--- src/rtl/seg7_scan_driver.sv ---
// seg7_scan_driver: multiplexed DIGITS-digit hex display driver with anti-ghost
// blanking, leading-zero suppression and frame-synchronous (tear-free) updates.
module seg7_scan_driver #(
   parameter int DIGITS     = 4,
   parameter int SCAN_DIV   = 1000,
   parameter int GHOST_CYC  = 8,
   parameter int ACTIVE_LOW = 0,
   parameter int LZ_BLANK   = 1
) (
   input  logic                clk,
   input  logic                rst_n,
   input  logic                in_valid,
   output logic                in_ready,
   input  logic [4*DIGITS-1:0] in_value,
   input  logic [DIGITS-1:0]   in_dp,
   input  logic [DIGITS-1:0]   in_blank,
   output logic [6:0]          seg,
   output logic                dp,
   output logic [DIGITS-1:0]   dig_en,
   output logic                frame_tick
);

   localparam int            CW        = (SCAN_DIV > 1) ? $clog2(SCAN_DIV) : 1;
   localparam int            IW        = $clog2(DIGITS);
   localparam logic [CW-1:0] CNT_LAST  = CW'(SCAN_DIV - 1);
   localparam logic [CW-1:0] GHOST_END = CW'(GHOST_CYC);
   localparam logic [IW-1:0] DIG_LAST  = IW'(DIGITS - 1);
   localparam logic          INV       = (ACTIVE_LOW != 0);

   function automatic logic [6:0] hex7(input logic [3:0] n);
      case (n)
         4'h0:    return 7'b0111111;
         4'h1:    return 7'b0000110;
         4'h2:    return 7'b1011011;
         4'h3:    return 7'b1001111;
         4'h4:    return 7'b1100110;
         4'h5:    return 7'b1101101;
         4'h6:    return 7'b1111101;
         4'h7:    return 7'b0000111;
         4'h8:    return 7'b1111111;
         4'h9:    return 7'b1101111;
         4'hA:    return 7'b1110111;
         4'hB:    return 7'b1111100;
         4'hC:    return 7'b0111001;
         4'hD:    return 7'b1011110;
         4'hE:    return 7'b1111001;
         default: return 7'b1110001;
      endcase
   endfunction

   logic [CW-1:0]       div_cnt;
   logic [IW-1:0]       dig_idx;
   logic                frame_end;

   logic [4*DIGITS-1:0] disp_value;
   logic [DIGITS-1:0]   disp_dp;
   logic [DIGITS-1:0]   disp_blank;
   logic [4*DIGITS-1:0] pend_value;
   logic [DIGITS-1:0]   pend_dp;
   logic [DIGITS-1:0]   pend_blank;
   logic                pend_full;

   logic                upper_zero;
   logic [DIGITS-1:0]   lz_mask;
   logic [6:0]          digit_seg [DIGITS];
   logic [DIGITS-1:0]   digit_dp;

   logic [6:0]          seg_q;
   logic                dp_q;
   logic [DIGITS-1:0]   dig_en_q;

   assign frame_end = (div_cnt == CNT_LAST) && (dig_idx == DIG_LAST);
   assign in_ready  = ~pend_full;

   // Slot timing: div_cnt runs through one digit slot, dig_idx walks the digits.
   always_ff @(posedge clk or negedge rst_n) begin
      if (!rst_n) begin
         div_cnt <= '0;
         dig_idx <= '0;
      end else if (div_cnt == CNT_LAST) begin
         // NOTE: state registers use non-blocking assignment so every flop samples pre-edge values.
         div_cnt <= '0;
         dig_idx <= (dig_idx == DIG_LAST) ? '0 : dig_idx + IW'(1);
      end else begin
         div_cnt <= div_cnt + CW'(1);
      end
   end

   // One-entry pending buffer; it only drains into the display at the frame boundary,
   // so a frame is always rendered from a single coherent value.
   always_ff @(posedge clk or negedge rst_n) begin
      if (!rst_n) begin
         pend_full  <= 1'b0;
         pend_value <= '0;
         pend_dp    <= '0;
         pend_blank <= '0;
         disp_value <= '0;
         disp_dp    <= '0;
         disp_blank <= '0;
      end else if (in_valid && in_ready) begin
         pend_full  <= 1'b1;
         pend_value <= in_value;
         pend_dp    <= in_dp;
         pend_blank <= in_blank;
      end else if (frame_end && pend_full) begin
         pend_full  <= 1'b0;
         disp_value <= pend_value;
         disp_dp    <= pend_dp;
         disp_blank <= pend_blank;
      end
   end

   // Leading-zero mask: digit k>0 is dark while every nibble from k upward is zero.
   always_comb begin
      // NOTE: defaults first so no path leaves a combinational signal unassigned (no latch).
      upper_zero = 1'b1;
      lz_mask    = '0;
      if (LZ_BLANK != 0) begin
         for (int k = DIGITS - 1; k > 0; k--) begin
            upper_zero = upper_zero & (disp_value[4*k +: 4] == 4'h0);
            lz_mask[k] = upper_zero;
         end
      end
   end

   always_comb begin
      digit_dp = '0;
      for (int k = 0; k < DIGITS; k++) begin
         digit_seg[k] = (disp_blank[k] || lz_mask[k]) ? 7'h00 : hex7(disp_value[4*k +: 4]);
         digit_dp[k]  = disp_dp[k] & ~disp_blank[k];
      end
   end

   always_ff @(posedge clk or negedge rst_n) begin
      if (!rst_n) begin
         seg_q      <= '0;
         dp_q       <= 1'b0;
         dig_en_q   <= '0;
         frame_tick <= 1'b0;
      end else begin
         seg_q      <= digit_seg[dig_idx];
         dp_q       <= digit_dp[dig_idx];
         dig_en_q   <= (div_cnt < GHOST_END) ? '0 : (DIGITS'(1) << dig_idx);
         frame_tick <= frame_end;
      end
   end

   // Polarity is applied after the registers so reset drives every pin inactive.
   assign seg    = seg_q ^ {7{INV}};
   assign dp     = dp_q ^ INV;
   assign dig_en = dig_en_q ^ {DIGITS{INV}};

endmodule
--- config.mk ---
export PLATFORM = ihp-sg13g2
export DESIGN_NAME = seg7_scan_driver
export DESIGN_NICKNAME = d
export VERILOG_FILES = /design/src/rtl/seg7_scan_driver.sv
export SDC_FILE = /design/constraint.sdc
export NUM_CORES = 1
export LEC_CHECK = 0
export BUFFER_PORTS_ARGS = -buffer_cell sg13g2_buf_2
export CORE_MARGIN = 30
export CORE_UTILIZATION = 58
export CTS_BUF_LIST = sg13g2_buf_4 sg13g2_buf_8 sg13g2_buf_16
export CTS_CLUSTER_DIAMETER = 100
export CTS_CLUSTER_SIZE = 4
export DETAILED_ROUTE_END_ITERATION = 7
export HOLD_SLACK_MARGIN = 0.05
export MAX_ROUTING_LAYER = Metal4
export PLACE_DENSITY = 0.81
export RECOVER_POWER = 25
export SYNTH_ARGS = -nofsm -noshare
export SYNTH_HDL_FRONTEND = slang
export SYNTH_SLANG_ARGS = --single-unit
--- constraint.sdc ---
create_clock -name clk -period 1.6 [get_ports clk]
set_input_delay 0.4 -clock clk [delete_from_list [all_inputs] [get_ports clk]]
set_output_delay 0.4 -clock clk [all_outputs]
set_load 0.02 [all_outputs]
==> Yosys cells after proc, flatten, opt, wreduce, memory -nomap -nowiden <==
Memories as Yosys holds them, arrays and structs flattened.
Index checks and enable logic that the tools add are counted.
{ "word_totals": {"ff_bits": 74, "romBits": 448, "input_bits": 27, "output_inout_bits": 14, "wordCells": 63, "n_memories": 4} }
{ "classes": {"n_addsub": 2, "order_cmp": 3, "eq_ne": 2, "n_shift": 1, "n_mux": 14, "n_bitwise": 13, "reduce_logical": 11} }
{ "memory_table": {"columns": ["memory", "depth", "width", "read_ports", "rd_ports_with_merged_regs", "write_ports", "line", "source"], "rows": [
  ["(no name shown)", 16, 7, 1, 0, 0, "31", "case (n)"],
  ["(no name shown)", 16, 7, 1, 0, 0, "31", null],
  ["(no name shown)", 16, 7, 1, 0, 0, "31", null],
  ["(no name shown)", 16, 7, 1, 0, 0, "31", null]
]} }
{ "op_table": {"columns": ["operator", "n"], "rows": [
  ["$mux W7", 6],
  ["$bmux W7 S2", 1],
  ["$logic_not A4 Y1", 3],
  ["$add A10 B1 Y10 const B", 1],
  ["$eq A10 B10 Y1 const B", 1],
  ["$lt A10 B4 Y1 const B", 1],
  ["$mux W10", 1],
  ["$and A1 B1 Y1", 6],
  ["$not A1 Y1", 6],
  ["$mux W4", 1],
  ["$shl A1 B2 Y4 const A", 1],
  ["$ge A3 B3 Y1 const B", 1],
  ["$logic_and A1 B1 Y1", 3],
  ["$logic_or A1 B1 Y1", 3],
  ["$lt A2 B3 Y1 const B", 1],
  ["$mux W1", 3],
  ["$not A2 Y3", 1],
  ["$add A2 B1 Y2 const B", 1],
  ["$bmux W1 S2", 1],
  ["$eq A2 B2 Y1 const B", 1],
  ["$mux W2", 1],
  ["$reduce_and A2 Y1", 1],
  ["$reduce_bool A2 Y1", 1]
]} }

==> Logic depth before layout (Yosys ltp) <==
{ "logic_depth": {"ltp_word": 8, "mapped_depth": 6} }

==> Worst setup path after synthesis <==
Ideal clock, no wire load.
{ "synth_timing": {"kind": "register to register", "from": "reg div_cnt[0]", "to": "reg disp_value[3]", "setup_ps": 122, "arrival_time_ps": 1076, "required_time_ps": 1478, "path_slack_ps": 401, "stages_incl_launch_ff": 6, "n_path_buf": 1, "synth_period_minus_slack_ps": 1199, "path_cell_list": "dfrbpq_1 and3_2 nand3_1 nor4_2 buf_8 mux2_1"} }
{ "synth_between": {"elab_chain_len": 4} }
{ "synth_rtl": {"columns": ["item", "line", "source"], "rows": [
  ["start, declared", "51", "logic [CW-1:0] div_cnt;"],
  ["start signal, assigned", "85", "div_cnt <= div_cnt + CW'(1);"],
  ["$eq A10 B10 Y1", "72", "assign frame_end = (div_cnt == CNT_LAST) && (dig_idx == DIG_LAST);"],
  ["$logic_and A1 B1 Y1", "72", null],
  ["$logic_and A1 B1 Y1", "105", "end else if (frame_end && pend_full) begin"],
  ["$reduce_and A2 Y1 (no line)", null, null],
  ["end signal, assigned", "107", "disp_value <= pend_value;"],
  ["end, declared", "55", "logic [4*DIGITS-1:0] disp_value;"]
]} }
No other way between the ends.
A chain may end at the register's enable or synchronous reset.

==> Final worst setup path <==
{ "layout_timing": {"from": "reg div_cnt[0]", "to": "reg disp_value[8]"} }
Same word-level chain as after synthesis.

==> flow_metrics.py <==
metrics = {
    "run_status": {
        "status": "complete, but fails checks",
        "violations": "max-fanout violations",
    },
    "logic_synthesis": {
        "ys_warn_count": 1,
        "synth_top_area_share_pct": 53.2,
        "syn_nets": 400,
        "synth_top_area_cell": "dfrbpq_1",
        "syn_area_per_cell_um2": 18.3,
        "netlist_instances": 373,
        "syn_area_um2": 6820,
        "synth.distinct_cells": 28,
        "ys_seq_area_share_pct": 53.2,
        "synth_area_leaders": "dfrbpq_1, mux2_1, o21ai_1",
        "synth_seq_cells": 74,
    },
    "power": {
        "p_int_mw": 4.06,
        "p_per_area_nw_per_um2": 581,
        "irDropWorstVdd_uv": 7740,
        "power_frac_comb_pct": 1.4,
        "p_total_mw": 4.69,
        "seq_power_share_pct": 53.3,
        "switchingPower_mw": 0.637,
        "netSwitchingFraction_pct": 13.6,
        "pwr-share-clk_pct": 45.3,
        "p_leak_nw": 272,
    },
    "finish": {
        "diodes": 0,
        "syn_to_final_growth_pct": 18.5,
        "regArea_um2": 3630,
        "nFillCells": 488,
        "drive_gt1_share_pct": 14.0,
        "most-common-layout-cells": "dfrbpq_1, mux2_1, buf_2",
        "multi_input_area_um2": 2940,
        "mostFrequentLayoutCell": "dfrbpq_1",
        "fin_nets": 479,
        "stdcell_area_um2": 8080,
        "fin_cells": 456,
    },
    "timing": {
        "slew_headroom_pct": 82.2,
        "min_period_over_period_pct": 94.0,
        "drv_fanout": 1,
        "skew_ps": 3.67,
        "finalHoldViolCount": 0,
        "rsz0062_at_grt": "no",
        "tightest_slew_ps": 447,
        "max_freq_mhz": 665,
        "drv_slew": 0,
        "post-route-min-period_ps": 1500,
        "setup_viol": 0,
        "fin_setup_tns_ps": 0,
    },
    "clocking": {
        "clk-insertion-delay-late_ps": 450,
        "path_clk_slew_ps": 30,
        "post-cts-setup-buffers": 0,
        "clock_path_buffers": 2,
        "clock-sinks": 74,
        "cts_resized": 0,
        "cts_buffers": 17,
        "cts_tree": "done",
        "cts_root_buf": "buf_4",
        "cts-hold-fix-buffers": 0,
        "htree_levels": 4,
    },
    "worst_setup_path": {
        "worstPathRequired_ps": 1920,
        "crit_buf_inv": 2,
        "worstPathArrival_ps": 1820,
        "cp_common_cell": "buf_1",
        "max_stage_delay_ps": 230,
        "critical-path-top-delay-family": "simple AND/OR/NAND/NOR gates",
        "crit_type": "flop to flop",
        "cp-end-kind": "flop",
        "crit_path_max_fanout": 8,
        "crit_slowest_cell": "dfrbpq_1",
        "path_cells": "and3_2 -> nand3_1 -> nor4_2 -> buf_1 -> buf_1 -> nand2_1 -> o21ai_1",
        "startpoint_type": "flop",
    },
    "global_route": {
        "grt_pass1_vias": 2907,
        "grt.total_usage_pct": 7.94,
        "grt_max_degree": 17,
        "busiest_layer": "Metal2",
        "use_metal3_pct": 8.81,
        "grtUsagemetal4_pct": 0.236,
        "grt_overflow": 0,
        "use_metal2_pct": 14.5,
        "antenna_found_initial": 0,
        "grt_pass1_wl_um": 18500,
    },
    "die": {
        "die_x_um": 168,
        "core_area_um2": 11400,
        "die-area_um2": 28400,
        "start_util_pct": 59.6,
        "io_pins": 41,
        "die_h_um": 168,
        "num_rows": 28,
        "floorplan.tapcells": 0,
    },
    "placement": {
        "hpwl_um": 8970,
        "placedInstanceArea_um2": 7310,
        "globalplace.congestion": 0.640,
        "place_inst": 433,
        "port_buffers": 40,
    },
    "detailed_routing": {
        "viasPerCell": 6.42,
        "post-route-drc-count": 0,
        "antenna_left": 0,
        "vias": 2929,
        "first_iter_violations": 208,
        "dr.pass1.iters": 4,
        "wirelength_um": 11800,
        "wl_per_cell_um": 25.9,
    },
    "min_path": {
        "hp-class": "primary input to flop",
    },
    "flow_run": {
        "maxCapViolCount": 0,
    },
}
==> worst paths after layout <==
path / from / end / slack (ps) / cells after the start
worst max-delay path: div_cnt[0]$_DFF_PN0_ / disp_value[8]$_DFFE_PN0P_ / 100 / 7
worst min-delay path: in_value[10] / pend_value[10]$_DFFE_PN0P_ / 140 / 2
worst max register to register: div_cnt[0]$_DFF_PN0_ / disp_value[8]$_DFFE_PN0P_ / 100 / 7
worst min register to register: pend_value[5]$_DFFE_PN0P_ / disp_value[5]$_DFFE_PN0P_ / 300 / 2
max in group asynchronous: rst_n / pend_value[9]$_DFFE_PN0P_ / 800 / 3
min in group asynchronous: rst_n / disp_dp[0]$_DFFE_PN0P_ / 290 / 1
==> cells by family (layout without fill, tap and decap cells) <==
| logic type | count (synthesis) | count (layout) | synth area share, % |
|---|---|---|---|
| flip-flops | 74 | 74 | 53.2 |
| AND/OR/NAND/NOR | 138 | 138 | 18.4 |
| AO/OA/AOI/OAI | 71 | 71 | 10.4 |
| multiplexers | 44 | 44 | 11.7 |
| buffers and inverters | 34 | 117 | 3.75 |
| XOR/XNOR | 12 | 12 | 2.56 |
==> synth_stat cells <==
library cell and count:
a21o_1 8, a21oi_1 21, a221oi_1 5, a22oi_1 6, and2_1 8, and3_2 1, buf_1 17, buf_2 1
buf_8 2, dfrbpq_1 74, inv_1 14, mux2_1 44, nand2_1 23, nand2b_1 15, nand3_1 17, nand3b_1 4
nand4_1 7, nor2_1 21, nor2b_1 14, nor3_1 9, nor4_1 3, nor4_2 2, o21ai_1 31, or2_1 10
or3_1 2, or4_1 2, xnor2_1 8, xor2_1 4
==> sequential cells by signal (all words and copies together), names as in the netlist, 2 cells and up <==
register,count
dig_en,4
dig_idx,2
disp_blank,4
disp_dp,4
disp_value,16
div_cnt,10
pend_blank,4
pend_dp,4
pend_value,16
seg,7
==> per-layer routing <==
layer	wire length [um]	up-vias
Metal5	0	-
Metal4	484	0
Metal3	4990	110
Metal2	6340	1298
Metal1	-	1521
==> cell type report <==
cell class	count	area share (%)
Clock buffer	17	9.17
Clock inverter	6	0.404
Inverter	14	0.944
Multi-Input combinational cell	265	36.4
Sequential cell	74	44.9
Timing Repair Buffer	80	8.25
==> per-stage QoR <==
step | hold slack [ps] | setup WS, ps | utilization, %
final | 136 | 96.1 | 70.7
after global routing | 94.5 | 5.96 | 70.7
after CTS | 108 | 90.3 | 70.7
after detailed placement | 287 | 141 | 64.0
after global placement | 278 | 255 | 64.0
after floorplan | 262 | 401 | -
==> power groups by stage <==
| stage | logic, mW | clock network (mW) | registers (mW) |
|---|---|---|---|
| final | 0.0666 | 2.13 | 2.50 |
| after global routing | 0.0728 | 2.24 | 2.50 |
| after CTS | 0.0685 | 2.17 | 2.50 |
| after detailed placement | 0.0681 | 0 | 2.52 |
| after global placement | 0.0656 | 0 | 2.52 |
| after floorplan | 0.0150 | 0 | 2.52 |
(Power assumes the default switching activity.)
